File: src/rtl/pwm_pkg.sv
// pwm_pkg: shared types and constants for the PWM ramp controller.
package pwm_pkg;
  localparam int WIDTH = 16;
  typedef logic [WIDTH-1:0] pwm_word_t;
  localparam pwm_word_t RESET_RANGE = 16'hFFFF;
  typedef enum logic [1:0] {IDLE, ARM, RAMP} pwm_ctrl_state_t;
endpackage

File: src/rtl/pwm_step_sat.sv
// pwm_step_sat: one saturating step of value toward tgt; a zero step jumps straight to tgt.
module pwm_step_sat #(
  parameter int W = 16
) (
  input  logic [W-1:0] value,
  input  logic [W-1:0] tgt,
  input  logic [W-1:0] step,
  output logic [W-1:0] next
);
  logic [W:0] sum, lim;
  assign sum = {1'b0, value} + {1'b0, step};
  assign lim = {1'b0, tgt} + {1'b0, step};
  assign next = (step == '0 || value == tgt) ? tgt
              : (value < tgt) ? ((sum > {1'b0, tgt}) ? tgt : sum[W-1:0])
              : (({1'b0, value} < lim) ? tgt : value - step);
endmodule

File: src/rtl/pwm_ramp_ctrl.sv
// pwm_ramp_ctrl: accepts ramp commands and steps one PWM channel's duty toward a target
// once per PWM period, so every duty/range change lands on a period boundary.
module pwm_ramp_ctrl
  import pwm_pkg::*;
#(
  parameter int WIDTH = pwm_pkg::WIDTH,
  parameter logic [WIDTH-1:0] RESET_RANGE = WIDTH'(pwm_pkg::RESET_RANGE)
) (
  input  logic             pwm_clk,
  input  logic             pwm_reset,
  input  logic             cmd_valid,
  output logic             cmd_ready,
  input  logic             cmd_en,
  input  logic [WIDTH-1:0] cmd_target,
  input  logic [WIDTH-1:0] cmd_step,
  input  logic [WIDTH-1:0] cmd_range,
  input  logic             pwm_period,
  output logic [WIDTH-1:0] pwm_value,
  output logic [WIDTH-1:0] pwm_range,
  output logic             pwm_en,
  output logic             busy,
  output logic             done
);
  pwm_ctrl_state_t state_q, state_d;
  logic [WIDTH-1:0] tgt_q, tgt_d, step_q, step_d, range_q, range_d;
  logic [WIDTH-1:0] pwm_value_q, pwm_value_d, pwm_range_q, pwm_range_d, nxt;
  logic en_q, en_d, pwm_en_q, pwm_en_d, done_q, done_d;
  logic cmd_ready_q, cmd_ready_d, busy_q, busy_d;

  pwm_step_sat #(.W(WIDTH)) u_step (
    .value(pwm_value_q),
    .tgt  (tgt_q),
    .step (step_q),
    .next (nxt)
  );

  always_comb begin
    state_d     = state_q;
    tgt_d       = tgt_q;
    step_d      = step_q;
    range_d     = range_q;
    en_d        = en_q;
    pwm_value_d = pwm_value_q;
    pwm_range_d = pwm_range_q;
    pwm_en_d    = pwm_en_q;
    done_d      = 1'b0;
    unique case (state_q)
      IDLE: if (cmd_valid && cmd_ready_q) begin
        tgt_d   = cmd_en ? ((cmd_target > cmd_range) ? cmd_range : cmd_target) : '0;
        step_d  = cmd_step;
        range_d = cmd_range;
        en_d    = cmd_en;
        state_d = ARM;
      end
      // A disabled channel has no running period to protect, so it is reconfigured at once.
      ARM: if (!pwm_en_q) begin
        pwm_range_d = range_q;
        pwm_value_d = '0;
        pwm_en_d    = en_q;
        done_d      = !en_q;
        state_d     = en_q ? RAMP : IDLE;
      end else if (pwm_period) begin
        pwm_range_d = range_q;
        pwm_value_d = (pwm_value_q > range_q) ? range_q : pwm_value_q;
        state_d     = RAMP;
      end
      RAMP: if (pwm_period) begin
        pwm_value_d = nxt;
        if (nxt == tgt_q) begin
          done_d   = 1'b1;
          pwm_en_d = en_q;
          state_d  = IDLE;
        end
      end
      default: state_d = IDLE;
    endcase
    cmd_ready_d = (state_d == IDLE);
    busy_d      = (state_d != IDLE);
  end

  always_ff @(posedge pwm_clk or negedge pwm_reset) begin
    if (!pwm_reset) begin
      state_q     <= IDLE;
      tgt_q       <= '0;
      step_q      <= '0;
      range_q     <= '0;
      en_q        <= 1'b0;
      pwm_value_q <= '0;
      pwm_range_q <= RESET_RANGE;
      pwm_en_q    <= 1'b0;
      done_q      <= 1'b0;
      cmd_ready_q <= 1'b1;
      busy_q      <= 1'b0;
    end else begin
      state_q     <= state_d;
      tgt_q       <= tgt_d;
      step_q      <= step_d;
      range_q     <= range_d;
      en_q        <= en_d;
      pwm_value_q <= pwm_value_d;
      pwm_range_q <= pwm_range_d;
      pwm_en_q    <= pwm_en_d;
      done_q      <= done_d;
      cmd_ready_q <= cmd_ready_d;
      busy_q      <= busy_d;
    end
  end

  assign cmd_ready = cmd_ready_q;
  assign pwm_value = pwm_value_q;
  assign pwm_range = pwm_range_q;
  assign pwm_en    = pwm_en_q;
  assign busy      = busy_q;
  assign done      = done_q;
endmodule

File: config.mk
export PLATFORM = ihp-sg13g2
export DESIGN_NAME = pwm_ramp_ctrl
export DESIGN_NICKNAME = d
export VERILOG_FILES = /design/src/rtl/pwm_pkg.sv /design/src/rtl/pwm_step_sat.sv /design/src/rtl/pwm_ramp_ctrl.sv
export SDC_FILE = /design/constraint.sdc
export NUM_CORES = 1
export LEC_CHECK = 0
export ABC_AREA = 1
export BUFFER_PORTS_ARGS = -buffer_cell sg13g2_buf_2
export CORE_MARGIN = 20
export CORE_UTILIZATION = 62
export DETAILED_ROUTE_END_ITERATION = 6
export PLACE_DENSITY = 0.84
export SLEW_MARGIN = 20
export SYNTH_ARGS = -nofsm -noshare
export SYNTH_HDL_FRONTEND = slang
export SYNTH_HIERARCHICAL = 1
export SYNTH_SLANG_ARGS = --single-unit
File: constraint.sdc
create_clock -name pwm_clk -period 4.2 [get_ports pwm_clk]
set_input_delay 0 -clock pwm_clk [delete_from_list [all_inputs] [get_ports pwm_clk]]
set_output_delay 0 -clock pwm_clk [all_outputs]
set_load 0.1 [all_outputs]
# Word-level counts from Yosys, hierarchy flattened
# Index checks and enable logic that the tools add are counted.
[classes]
addsub = 3
n_lt_le_gt_ge = 5
n_eq_ne = 9
n_mux = 28
n_reduce_logical = 12
[ops]
columns = ["op", "n"]
rows = [
  ["two-way mux 16 bit", 12],
  ["adder 16 x 16 -> 17 bit", 2],
  ["== test 16 bit", 2],
  ["greater-than comparator 16 bit", 2],
  ["case mux 16 bit (2 select lines)", 1],
  ["greater-than comparator 17 x 16 -> 1 bit", 1],
  ["< comparator 16 x 17 -> 1 bit", 1],
  ["zero test 16 bit", 1],
  ["< comparator 16 bit", 1],
  ["subtractor 16 bit", 1],
  ["two-way mux 2 bit", 6],
  ["two-way mux 1 bit", 6],
  ["!= test 2 bit (second input constant)", 3],
  ["!= test 3 bit (second input constant)", 2],
  ["case mux 2 bit (3 select lines)", 1],
  ["zero test 2 bit", 2],
  ["case mux 1 bit (2 select lines)", 2],
  ["AND reduction 2 bit", 2],
  ["AND reduction 4 bit", 1],
  ["nonzero test 2 bit", 2],
  ["AND reduction 3 bit", 1],
  ["== test 2 x 1 -> 1 bit (second input constant)", 1],
  ["== test 2 bit (second input constant)", 1],
  ["logical AND 1 bit", 1],
  ["2 further kinds", 2],
]
[word_totals]
reg_bits = 87
in_bits = 53
out_inout_bits = 36
wordCells = 68

# Logic depth before layout (Yosys ltp)
# Gate-level depths: netlist of the first run.
[logic_depth]
word_depth = 10
mapped_depth = 45
mapped_depth_nobuf = 43

# By module
# The synthesis of the first run kept the hierarchy.
[modules_own_cells]
columns = ["module", "n_inst", "cells_each", "area_per_inst_um2", "seq_area_each_um2"]
rows = [
  ["pwm_ramp_ctrl", 1, 624, 8817.7, 4262.0],
  ["pwm_step_sat", 1, 733, 6564.2, 0.0],
]

# Worst setup path after synthesis of the first run
# No wires, ideal clock.
[synth_path]
path_kind = "reg-to-reg"
startpoint = "reg pwm_value_q[0], in the netlist pwm_value[0]"
endpoint = "reg pwm_en_q, in the netlist pwm_en"
setup_ns = 0.123
arrival_time_ns = 3.171
t_required_ns = 4.077
setup_slack_ns = 0.906
path_stages_with_launch = 45
path_buffers = 2
synth_period_minus_slack_ns = 3.294
path_cell_list = "dfrbpq_1 > buf_4 > nand2_1 > inv_2 > a21oi_2 > nand2_1 > nand3_1 > nand2_2 > nand2_1 > nand2_2 > nand2_1 > nand2_2 > nand2_1 > nand2_2 > nand2_1 > nand2_2 > nand2_1 > nand2_2 > [... 9 more ...] > a21oi_1 > nand2_2 > nand2_2 > buf_8 > nand2_1 > nand3_1 > nand2_1 > nand2_1 > inv_1 > nand2_1 > and2_1 > o21ai_1 > nor3_1 > nand3_1 > nor2_1 > nor2_1 > nand2_1 > o21ai_1"
[synth_via]
elab_chain_cells = 8
elab_cells_between_ends = 14
classes_between = "add/sub: 2; order compare: 3; eq/ne: 3; mux: 4; reduce/logical: 2"
[synth_lines]
columns = ["item", "line", "rtl"]
rows = [
  ["start: declaration", "pwm_ramp_ctrl.sv:26", "logic [WIDTH-1:0] pwm_value_q, pwm_value_d, pwm_range_q, pwm_range_d, nxt;"],
  ["start signal: assignment", "pwm_ramp_ctrl.sv:100", "pwm_value_q <= pwm_value_d;"],
  ["adder 16 x 16 -> 17 bit", "pwm_step_sat.sv:11", "assign sum = {1'b0, value} + {1'b0, step};"],
  ["greater-than comparator 17 x 16 -> 1 bit", "pwm_step_sat.sv:14", ": (value < tgt) ? ((sum > {1'b0, tgt}) ? tgt : sum[W-1:0])"],
  ["two-way mux 16 bit (2 in a row)", "pwm_step_sat.sv:14", ""],
  ["two-way mux 16 bit *", "pwm_step_sat.sv:13", "assign next = (step == '0 || value == tgt) ? tgt"],
  ["net nxt[8]", "pwm_ramp_ctrl.sv:26", ""],
  ["== test 16 bit *", "pwm_ramp_ctrl.sv:69", "if (nxt == tgt_q) begin"],
  ["!= test 2 bit (no source line) *", "n/a", ""],
  ["AND reduction 3 bit (no source line) *", "n/a", ""],
  ["end signal: assignment", "pwm_ramp_ctrl.sv:102", "pwm_en_q <= pwm_en_d;"],
  ["end: declaration", "pwm_ramp_ctrl.sv:27", "logic en_q, en_d, pwm_en_q, pwm_en_d, done_q, done_d;"],
]
# The timed path passes the listed nets; every way through them passes the cells marked *.
# A chain may end at the register's enable or synchronous reset.

# Worst setup path after layout of the first run
[layout_path]
startpoint = "reg step_q[1]"
endpoint = "reg busy_q, in the netlist busy"
[layout_via]
elab_chain_cells = 10
elab_cells_between_ends = 16
classes_between = "add/sub: 3; order compare: 2; eq/ne: 1; mux: 7; reduce/logical: 3"
[layout_lines]
columns = ["item", "line", "rtl"]
rows = [
  ["start: declaration", "pwm_ramp_ctrl.sv:25", "logic [WIDTH-1:0] tgt_q, tgt_d, step_q, step_d, range_q, range_d;"],
  ["start signal: assignment", "pwm_ramp_ctrl.sv:97", "step_q <= step_d;"],
  ["adder 16 x 16 -> 17 bit (on tied branches)", "pwm_step_sat.sv:12, pwm_step_sat.sv:11", ""],
  ["< comparator 16 x 17 -> 1 bit or greater-than comparator 17 x 16 -> 1 bit (tied branches)", "pwm_step_sat.sv:15, pwm_step_sat.sv:14", ""],
  ["two-way mux 16 bit (on tied branches)", "pwm_step_sat.sv:15, pwm_step_sat.sv:14", ""],
  ["two-way mux 16 bit", "pwm_step_sat.sv:14", ""],
  ["two-way mux 16 bit *", "pwm_step_sat.sv:13", ""],
  ["net nxt[1]", "pwm_ramp_ctrl.sv:26", ""],
  ["== test 16 bit *", "pwm_ramp_ctrl.sv:69", ""],
  ["two-way mux 2 bit *", "pwm_ramp_ctrl.sv:69", ""],
  ["two-way mux 2 bit *", "pwm_ramp_ctrl.sv:67", "RAMP: if (pwm_period) begin"],
  ["case mux 2 bit (3 select lines) *", "pwm_ramp_ctrl.sv:47", "unique case (state_q)"],
  ["nonzero test 2 bit *", "pwm_ramp_ctrl.sv:78", "busy_d = (state_d != IDLE);"],
  ["net busy_d", "pwm_ramp_ctrl.sv:28", "logic cmd_ready_q, cmd_ready_d, busy_q, busy_d;"],
  ["end signal: assignment", "pwm_ramp_ctrl.sv:105", "busy_q <= busy_d;"],
  ["end: declaration", "pwm_ramp_ctrl.sv:28", ""],
]
# Marked as above.

==> out/qor.csv, run 1 <==
metric,value,unit
drv_fanout,1,
finish.instance_area,17680,sq um
coreArea,23730,sq um
yosysWarnings,4,
start_util,64.82,%
critPathCaptureType,flop,
layout-drive-gt1-share,15.98,%
grt_util_all_layers,12.13,%
crit_required,4.34,ns
final_cells,1552,
worst_pin_slew,0.3244,ns
antenna_found_initial,0,
finalSetupViolCount,0,
clkPwrFrac,11.9,%
critPathArrivalTime,3.88,ns
postSynthAreaPerCell,11.34,sq um
finalPower,7098,uW
timing.rr.end,busy,
rows,40,
power_density,401.6,nW/um^2
power_switching,3416,uW
clkTransAtPathRegs,0.03,ns
synth_area_leader_cell,dfrbpq_1,
ir_drop,11670,uV
grt_first_pass_wirelength,56060,um
ys_ff_latch,87,
p_int,3682,uW
critPathMaxStageDelay,0.32,ns
dp_cells,1476,
fin_crit_sh,89.22,%
clockBufferDepth,2,
gp_congestion,0.5457,
hp-start,cmd_target[14],
io_buffers,88,
viasPerCell,5.972,
vias,9268,
drtIter0Drc,712,
die_w,197.5,um
yosys-top-cells-count,"358 x nand2_1, 172 x inv_1, 130 x nor2_1",
path_class,reg2reg,
placedInstanceArea,16060,sq um
holdPathStages,5,
slowest_stage,dfrbpq_1,
synth_cell_types,32,
num_antenna_cells,0,
synth-seq-area-share,27.71,%
failed_checks,fanout limit,
grt_overflow,0,
ioPinCount,89,
h-tree-depth,4,
metal2_length,17720,um
synth-main-ff-cell,dfrbpq_1,
wl_per_cell,22.87,um
fill_cells,1137,
wl_metal4,2488,um
combinationalPowerShare,60.5,%
cts_num_sinks,87,
leakagePower,0.4963,uW
rr_worst_depth,35,
tns,0,ns
hpwl,27800,um
drv_slew,0,
yosysMostFrequentCell,nand2_1,
holdWs,0.03082,ns
worstSetupStartpointType,flop,
drtPass1Iterations,5,
drc,0,
die_y,197.5,um
period_minus_slack,3.747,ns
final_hold_viol_count,0,
crit_fanout,8,
maxSlewHeadroom,87.06,%
rsz0062_at_grt,no,
swShare,48.12,%
grt_pass1_vias,8811,
cts_inserted_buffers,17,
r2r-start,step_q[1],
dr_wl_metal3,15290,um
syn_to_final_growth,14.91,%
grt_max_degree,17,
synth_cells,1357,
clk_latency,0.30,ns
cts_root_buf,buf_8,
rrSetupSlack,0.45,ns
ant_nets,0,
fmax,266.9,MHz
synth_fp_nets,1410,
hp-class,in2reg,
syn_area,15380,sq um
min_to,tgt_q[14],
finClkSkew,0.01121,ns
cts_tree,done,
power_frac_seq,27.6,%
status,finished with violations,
nWellTaps,0,
synth_top_area_share,27.71,%
num-nets-final,1598,
die_area,39010,sq um
drv_cap,0,
synth_area_leaders,"dfrbpq_1 28%, nand2_1 17%, nand3_1 7.6%",
drt-total-wl,35500,um
==> kinds of logic (layout without fill, tap and decap cells) <==
logic type      after synthesis  after routing  share of synthesized area, %
compound gates              169            169                         11.21
xor+xnor                     52             52                         4.907
buf+inv                     243            438                         11.90
flops                        87             87                         27.71
mux                          16             16                         1.887
simple gates                790            790                         42.38
==> through the flow <==
stage	setup WS, ns	util, %
after floorplan	0.9058	-
after global placement	0.6440	67.68
after detailed placement	0.5377	67.68
after CTS	0.4982	74.48
after global routing	0.06344	74.48
final	0.4528	74.48
==> registers in the layout, summed over array words and instances (netlist names), 2 cells and up <==
name and flops:
state_q 2, pwm_value 16, range_q 16, step_q 16, tgt_q 16, pwm_range 16
==> power groups by stage <==
stage / combinational [uW] / clock (uW) / sequential [uW]
after CTS: 4230 / 852 / 1950
after global routing: 4710 / 882 / 2000
final: 4300 / 846 / 1960
after detailed placement: 4170 / 0 / 1960
after floorplan: 3360 / 0 / 2000
after global placement: 4080 / 0 / 1950
==> metal layers <==
layer,track usage (%),share of wire (%),up-vias
Metal1,-,-,4711
Metal2,30.53,50,4166
Metal3,18.51,43,391
Metal4,0.9671,7.0,0
Metal5,0,0,-
==> layout by cell type, fill, tap and decap left out, drive strengths merged <==
cell type    netlist  final
nand2            440    440
inv              193    202
buf               50    186
nor2             138    138
nand3            129    129
dfrbpq            87     87
o21ai             79     79
a21oi             67     67
dlygate4sd3        0     50
xnor2             36     36
nand2b            27     27
nor3              22     22
xor2              16     16
mux2              16     16
a22oi             15     15
nor2b             15     15
nor4               8      8
a21o               8      8
nand4              5      5
nand3b             4      4
and2               2      2
==> repair_timing <==
item / 4_1_cts / 5_1_grt
hold buffers: 50 / 0
setup buffers: 0 / 0
resized for setup: 0 / 0
endpoints found under the hold margin: 49 / 0
==> area by class of cell <==
cell class                 count  area [sq um]  area share, %
multi-input combinational   1027          9290          52.56
sequential                    87          4262          24.11
inverter                     193          1121          6.344
clock buffer                  17         749.3          4.239
timing repair buffer         219          2205          12.47
clock inverter                 9         48.99         0.2772
==> how the worst max path moves through the flow <==
stage,depth (start not counted),to,start
2_1_floorplan,44,pwm_en,pwm_value[0]
3_3_place_gp,34,busy,step_q[1]
3_5_place_dp,36,pwm_en,step_q[1]
4_1_cts,36,pwm_en,step_q[1]
5_1_grt,37,pwm_en,step_q[1]
6_report,35,busy,step_q[1]
==> critical path, delay by kind of cell, from the launching register on <==
kind,cells,cell delay (ns)
simple gates,24,2.16
buf+inv,5,0.58
compound gates,5,0.43
flops,1,0.32
xor+xnor,1,0.10
No activity file was read; power rests on OpenSTA's default activity.
==> run 2, diff against run 1 <==
--- a/config.mk
+++ b/config.mk
@@ -8,9 +8,9 @@
 export ABC_AREA = 1
 export BUFFER_PORTS_ARGS = -buffer_cell sg13g2_buf_2
 export CORE_MARGIN = 20
-export CORE_UTILIZATION = 62
+export CORE_UTILIZATION = 50
 export DETAILED_ROUTE_END_ITERATION = 6
-export PLACE_DENSITY = 0.84
+export PLACE_DENSITY = 0.7
 export SLEW_MARGIN = 20
 export SYNTH_ARGS = -nofsm -noshare
 export SYNTH_HDL_FRONTEND = slang
==> out/qor.csv, run 2 (same netlist as run 1, synthesis figures left out) <==
metric,value,unit,change
rrSetupSlack,0.51,ns,was 0.45 ns
drt-total-wl,34130,um,"was 35,500 um"
drc,0,,unchanged
grt_pass1_vias,8820,,"was 8,811"
critPathMaxStageDelay,0.25,ns,was 0.32 ns
clkTransAtPathRegs,0.03,ns,about the same
grt_util_all_layers,9.972,%,was 12.13%
drv_cap,0,,unchanged
layout-drive-gt1-share,15.94,%,was 15.98%
final_cells,1550,,"was 1,552"
status,finished with violations,,unchanged
drtIter0Drc,363,,was 712
clk_latency,0.31,ns,was 0.30 ns
critPathCaptureType,flop,,unchanged
clockBufferDepth,2,,unchanged
wl_per_cell,22.02,um,was 22.87 um
failed_checks,fanout limit,,unchanged
final_hold_viol_count,0,,unchanged
ant_nets,0,,unchanged
worstSetupStartpointType,flop,,unchanged
vias,8740,,"was 9,268"
dp_cells,1474,,"was 1,476"
cts_tree,done,,unchanged
worst_pin_slew,0.3546,ns,was 0.3244 ns
drtPass1Iterations,5,,unchanged
layout_commonest_cell,nand2_1,,unchanged
die_y,215.4,um,was 197.5 um
die_w,215.4,um,was 197.5 um
rsz0062_at_grt,no,,unchanged
fin_crit_sh,87.82,%,was 89.22%
period_minus_slack,3.688,ns,was 3.747 ns
syn_to_final_growth,14.80,%,was 14.91%
cts_setup_buffers,0,,unchanged
drv_slew,0,,unchanged
fmax,271.1,MHz,was 266.9 MHz
cts_inserted_buffers,17,,unchanged
num_antenna_cells,0,,unchanged
grt_max_degree,17,,unchanged
coreArea,29800,sq um,"was 23,730 sq um"
finClkSkew,0.01782,ns,was 0.01121 ns
final_core_util,59.26,%,was 74.48%
viasPerCell,5.639,,was 5.972
io_buffers,88,,unchanged
grt_first_pass_wirelength,53950,um,"was 56,060 um"
crit_fanout,8,,unchanged
start_util,51.62,%,was 64.82%
cts_root_buf,buf_8,,unchanged
ioPinCount,89,,unchanged
hpwl,27910,um,"was 27,800 um"
nWellTaps,0,,unchanged
crit_required,4.37,ns,was 4.34 ns
mostFrequentLayoutCells,"358 x nand2_1, 181 x inv_1, 130 x nor2_1",,unchanged
cts_resized,0,,unchanged
cts_num_sinks,87,,unchanged
finalSetupViolCount,0,,unchanged
tns,0,ns,unchanged
critPathArrivalTime,3.86,ns,was 3.88 ns
ir_drop,13760,uV,"was 11,670 uV"
rows,45,,was 40
antenna_found_initial,0,,unchanged
num-nets-final,1596,,"was 1,598"
die_area,46400,sq um,"was 39,010 sq um"
hp-class,in2reg,,unchanged
drv_fanout,1,,unchanged
holdBufCountCts,50,,unchanged
grt_overflow,0,,unchanged
fill_cells,1720,,"was 1,137"
gp_congestion,0.5417,,was 0.5457
h-tree-depth,4,,unchanged
leakagePower,0.8557,uW,was 0.4963 uW
power_density,397.8,nW/um^2,was 401.6 nW/um^2
path_class,reg2reg,,unchanged
slowest_stage,dfrbpq_1,,unchanged
maxSlewHeadroom,85.86,%,was 87.06%
[run 2: changes by cell type in the layout (fill, tap and decap cells not counted)]
| cell | before | now |
|---|---|---|
| buf_2 | 89 | 88 |
| buf_1 | 80 | 79 |
[run 2: metrics by stage]
stage                     area [sq um]  hold WS (ns)  total power, uW  setup slack [ns]
after floorplan                  15380       0.09701             5356            0.9058
after global placement           16040        0.1796             6067            0.6175
after detailed placement         16040        0.1791             6106            0.5344
after CTS                        17660      0.001195             7022            0.5053
after global routing             17660       0.01819             7580           0.05583
final                            17660       0.02456             7026            0.5117
[run 2: layout make-up]
| class | count | area, sq um | area share, % |
|---|---|---|---|
| multi-input combinational | 1027 | 9290 | 52.60 |
| sequential | 87 | 4262 | 24.13 |
| clock inverter | 9 | 48.99 | 0.2774 |
| timing repair buffer | 217 | 2188 | 12.39 |
| inverter | 193 | 1121 | 6.350 |
| clock buffer | 17 | 749.3 | 4.243 |
[run 2: report_power, final]
part | internal (uW) | switching, uW | total [uW]
logic | 1480 | 2770 | 4250
clock network | 577 | 275 | 852
registers | 1620 | 304 | 1930
[run 2: path summary, 6_finish.rpt]
check / endpoint / cells past startpoint / startpoint
min in group asynchronous: pwm_range[2] / 2 / pwm_reset
max: pwm_en / 37 / tgt_q[1]
min: tgt_q[4] / 5 / cmd_target[4]
max in group asynchronous: pwm_range[13] / 6 / pwm_reset
min reg2reg: pwm_range[5] / 2 / pwm_range[5]
max reg2reg: pwm_en / 37 / tgt_q[1]
[run 2: worst max-delay path: cells and delay by family, from the launching register on]
family	cells	cell delay (ns)
and+or+nand+nor	26	2.29
DFF	1	0.25
buffers and inverters	5	0.52
AOI/OAI and AO/OA	6	0.49
[run 2: layer usage]
metal   vias to the layer above  routed length, um  global-route usage [%]
Metal4                        0               1209                  0.2016
Metal5                        -                  0                       0
Metal1                     4706                  -                       -
Metal3                      187              15540                   16.53
Metal2                     3847              17370                   23.94
==> run 3, diff against run 2 <==
--- a/config.mk
+++ b/config.mk
@@ -8,9 +8,9 @@
 export ABC_AREA = 1
 export BUFFER_PORTS_ARGS = -buffer_cell sg13g2_buf_2
 export CORE_MARGIN = 20
-export CORE_UTILIZATION = 50
+export CORE_UTILIZATION = 30
 export DETAILED_ROUTE_END_ITERATION = 6
-export PLACE_DENSITY = 0.7
+export PLACE_DENSITY = 0.48
 export SLEW_MARGIN = 20
 export SYNTH_ARGS = -nofsm -noshare
 export SYNTH_HDL_FRONTEND = slang
==> constraint.sdc (replaced) <==
create_clock -name pwm_clk -period 3.03 [get_ports pwm_clk]
set_input_delay 0 -clock pwm_clk [delete_from_list [all_inputs] [get_ports pwm_clk]]
set_output_delay 0 -clock pwm_clk [all_outputs]
set_load 0.1 [all_outputs]
==> out/qor.csv, run 3 (same netlist as run 1, synthesis figures left out) <==
metric,value,unit,change
status,finished with violations,,unchanged
failed_checks,"fanout limit, setup timing",,was fanout limit
fin_crit_sh,107.6,%,was 87.82%
cts_inserted_buffers,17,,unchanged
holdWs,0.1501,ns,was 0.02456 ns
final_cells,1818,,"was 1,550"
slowest_stage,dfrbpq_2,,was dfrbpq_1
crit_buf_inv,23,,was 5
worst_path_most_repeated_cell,buf_1,,
critPathArrivalTime,3.42,ns,was 3.86 ns
worst_pin_slew,0.3548,ns,was 0.3546 ns
clockBufferDepth,2,,unchanged
ioPinCount,89,,unchanged
vias,9619,,"was 8,740"
crit_cells,43,,was 37
die_y,266.4,um,was 215.4 um
num-nets-final,1858,,"was 1,596"
coreArea,50420,sq um,"was 29,800 sq um"
io_buffers,88,,unchanged
finalSetupViolCount,5,,was 0
antenna_found_initial,0,,unchanged
cts_num_sinks,87,,unchanged
viasPerCell,5.291,,was 5.639
grt_overflow,0,,unchanged
drc,0,,unchanged
critPathCaptureType,flop,,unchanged
path_class,reg2reg,,unchanged
layout_commonest_cell,nand2_1,,unchanged
grt_max_degree,17,,unchanged
drv_fanout,1,,unchanged
cts_tree,done,,unchanged
drv_cap,0,,unchanged
timing.rr.end,cmd_ready,,was pwm_en
h-tree-depth,4,,unchanged
wl_per_cell,23.03,um,was 22.02 um
critPathMaxStageDelay,0.23,ns,was 0.25 ns
syn_to_final_growth,32.14,%,was 14.80%
rows,59,,was 45
finClkSkew,0.03691,ns,was 0.01782 ns
clkTransAtPathRegs,0.03,ns,about the same
r2r-start,step_q[1],,was tgt_q[1]
rr_worst_depth,43,,was 37
layout-drive-gt1-share,21.23,%,was 15.94%
finish.instance_area,20330,sq um,"was 17,660 sq um"
rsz0062_at_grt,yes,,was no
nWellTaps,0,,unchanged
grt_pass1_vias,9814,,"was 8,820"
fmax,306.7,MHz,was 271.1 MHz
gp_congestion,0.5270,,was 0.5417
drtIter0Drc,418,,was 363
crit_required,3.19,ns,was 4.37 ns
die_w,266.4,um,was 215.4 um
drt-total-wl,41870,um,"was 34,130 um"
cp-startpoint,step_q[1],,was tgt_q[1]
die_area,70990,sq um,"was 46,400 sq um"
mostFrequentLayoutCells,"319 x nand2_1, 291 x buf_1, 169 x inv_1",,"was 358 x nand2_1, 181 x inv_1, 130 x nor2_1"
period_minus_slack,3.260,ns,was 3.688 ns
hpwl,34420,um,"was 27,910 um"
critPathTopFamily,buffers and inverters,,was simple AND/OR/NAND/NOR gates
grt_first_pass_wirelength,63450,um,"was 53,950 um"
fin_ws,-0.2302,ns,was 0.5117 ns
hp-class,in2reg,,unchanged
start_util,30.51,%,was 51.62%
ant_nets,0,,unchanged
final_hold_viol_count,0,,unchanged
crit_fanout,4,,was 8
crit_end,cmd_ready,,was pwm_en
cts_root_buf,buf_8,,unchanged
maxSlewHeadroom,85.85,%,was 85.86%
placedInstanceArea,17640,sq um,"was 16,040 sq um"
grt_util_all_layers,7.598,%,was 9.972%
drv_slew,0,,unchanged
drtPass1Iterations,4,,was 5
clk_latency,0.32,ns,was 0.31 ns
preCtsSetupSlack,-0.5012,ns,was 0.5344 ns
dp_cells,1672,,"was 1,474"
num_antenna_cells,0,,unchanged
rrSetupSlack,-0.23,ns,was 0.51 ns
worstSetupStartpointType,flop,,unchanged
[run 3: cell count changes in the layout (fill, tap and decap cells not counted), moves of 12 or more]
cell,delta
inv_1,-12
buf_2,+33
nand2_1,-39
buf_1,+212
nand2_2,+39
buf_8,+15
[run 3: metal layers]
layer	vias up	routed length (um)	global-route usage, %
Metal4	2	617	0
Metal2	4258	21320	17.48
Metal3	118	19920	13.30
Metal1	5241	-	-
Metal5	-	8	0
[run 3: final cells by class]
| class | count | area (sq um) |
|---|---|---|
| Timing Repair Buffer | 479 | 4487 |
| Clock inverter | 9 | 48.99 |
| Clock buffer | 23 | 792.9 |
| Multi-Input combinational cell | 1027 | 9566 |
| Inverter | 193 | 1154 |
| Fill cell | 3388 | 30090 |
| Sequential cell | 87 | 4278 |
[run 3: timing repair]
item                       CTS  global route
hold endpoints to repair    46             6
setup buffers               31            37
resized for setup           43            83
hold buffers                46             6
pin swaps                   36            90
setup endpoints to repair   18            21
[run 3: worst min path at each step]
stage                        from    endpoint  depth (start not counted)
floorplan               pwm_reset        busy                          0
finish                  cmd_valid  range_q[9]                          5
CTS                 cmd_target[3]    tgt_q[3]                          5
global placement           cmd_en        en_q                          3
global route          cmd_step[5]   step_q[5]                          3
detailed placement         cmd_en        en_q                          3
[run 3: worst min-delay path, cell delays in order]
cell,delay (ns)
buf_2,0.06
nor2b_1,0.07
nand2_1,0.14
nand2_1,0.09
o21ai_1,0.04
[run 3: per-stage QoR]
| stage | util, % | setup TNS [ns] |
|---|---|---|
| floorplan | - | 0 |
| global placement | 34.96 | -1.339 |
| detailed placement | 34.98 | -2.929 |
| CTS | 38.99 | -0.7177 |
| global route | 40.31 | -5.037 |
| finish | 40.31 | -1.084 |
Power of run 3 is left out: the tool's default activity adds up to more than one toggle a clock period on the data nets, which glitch-free logic cannot reach.
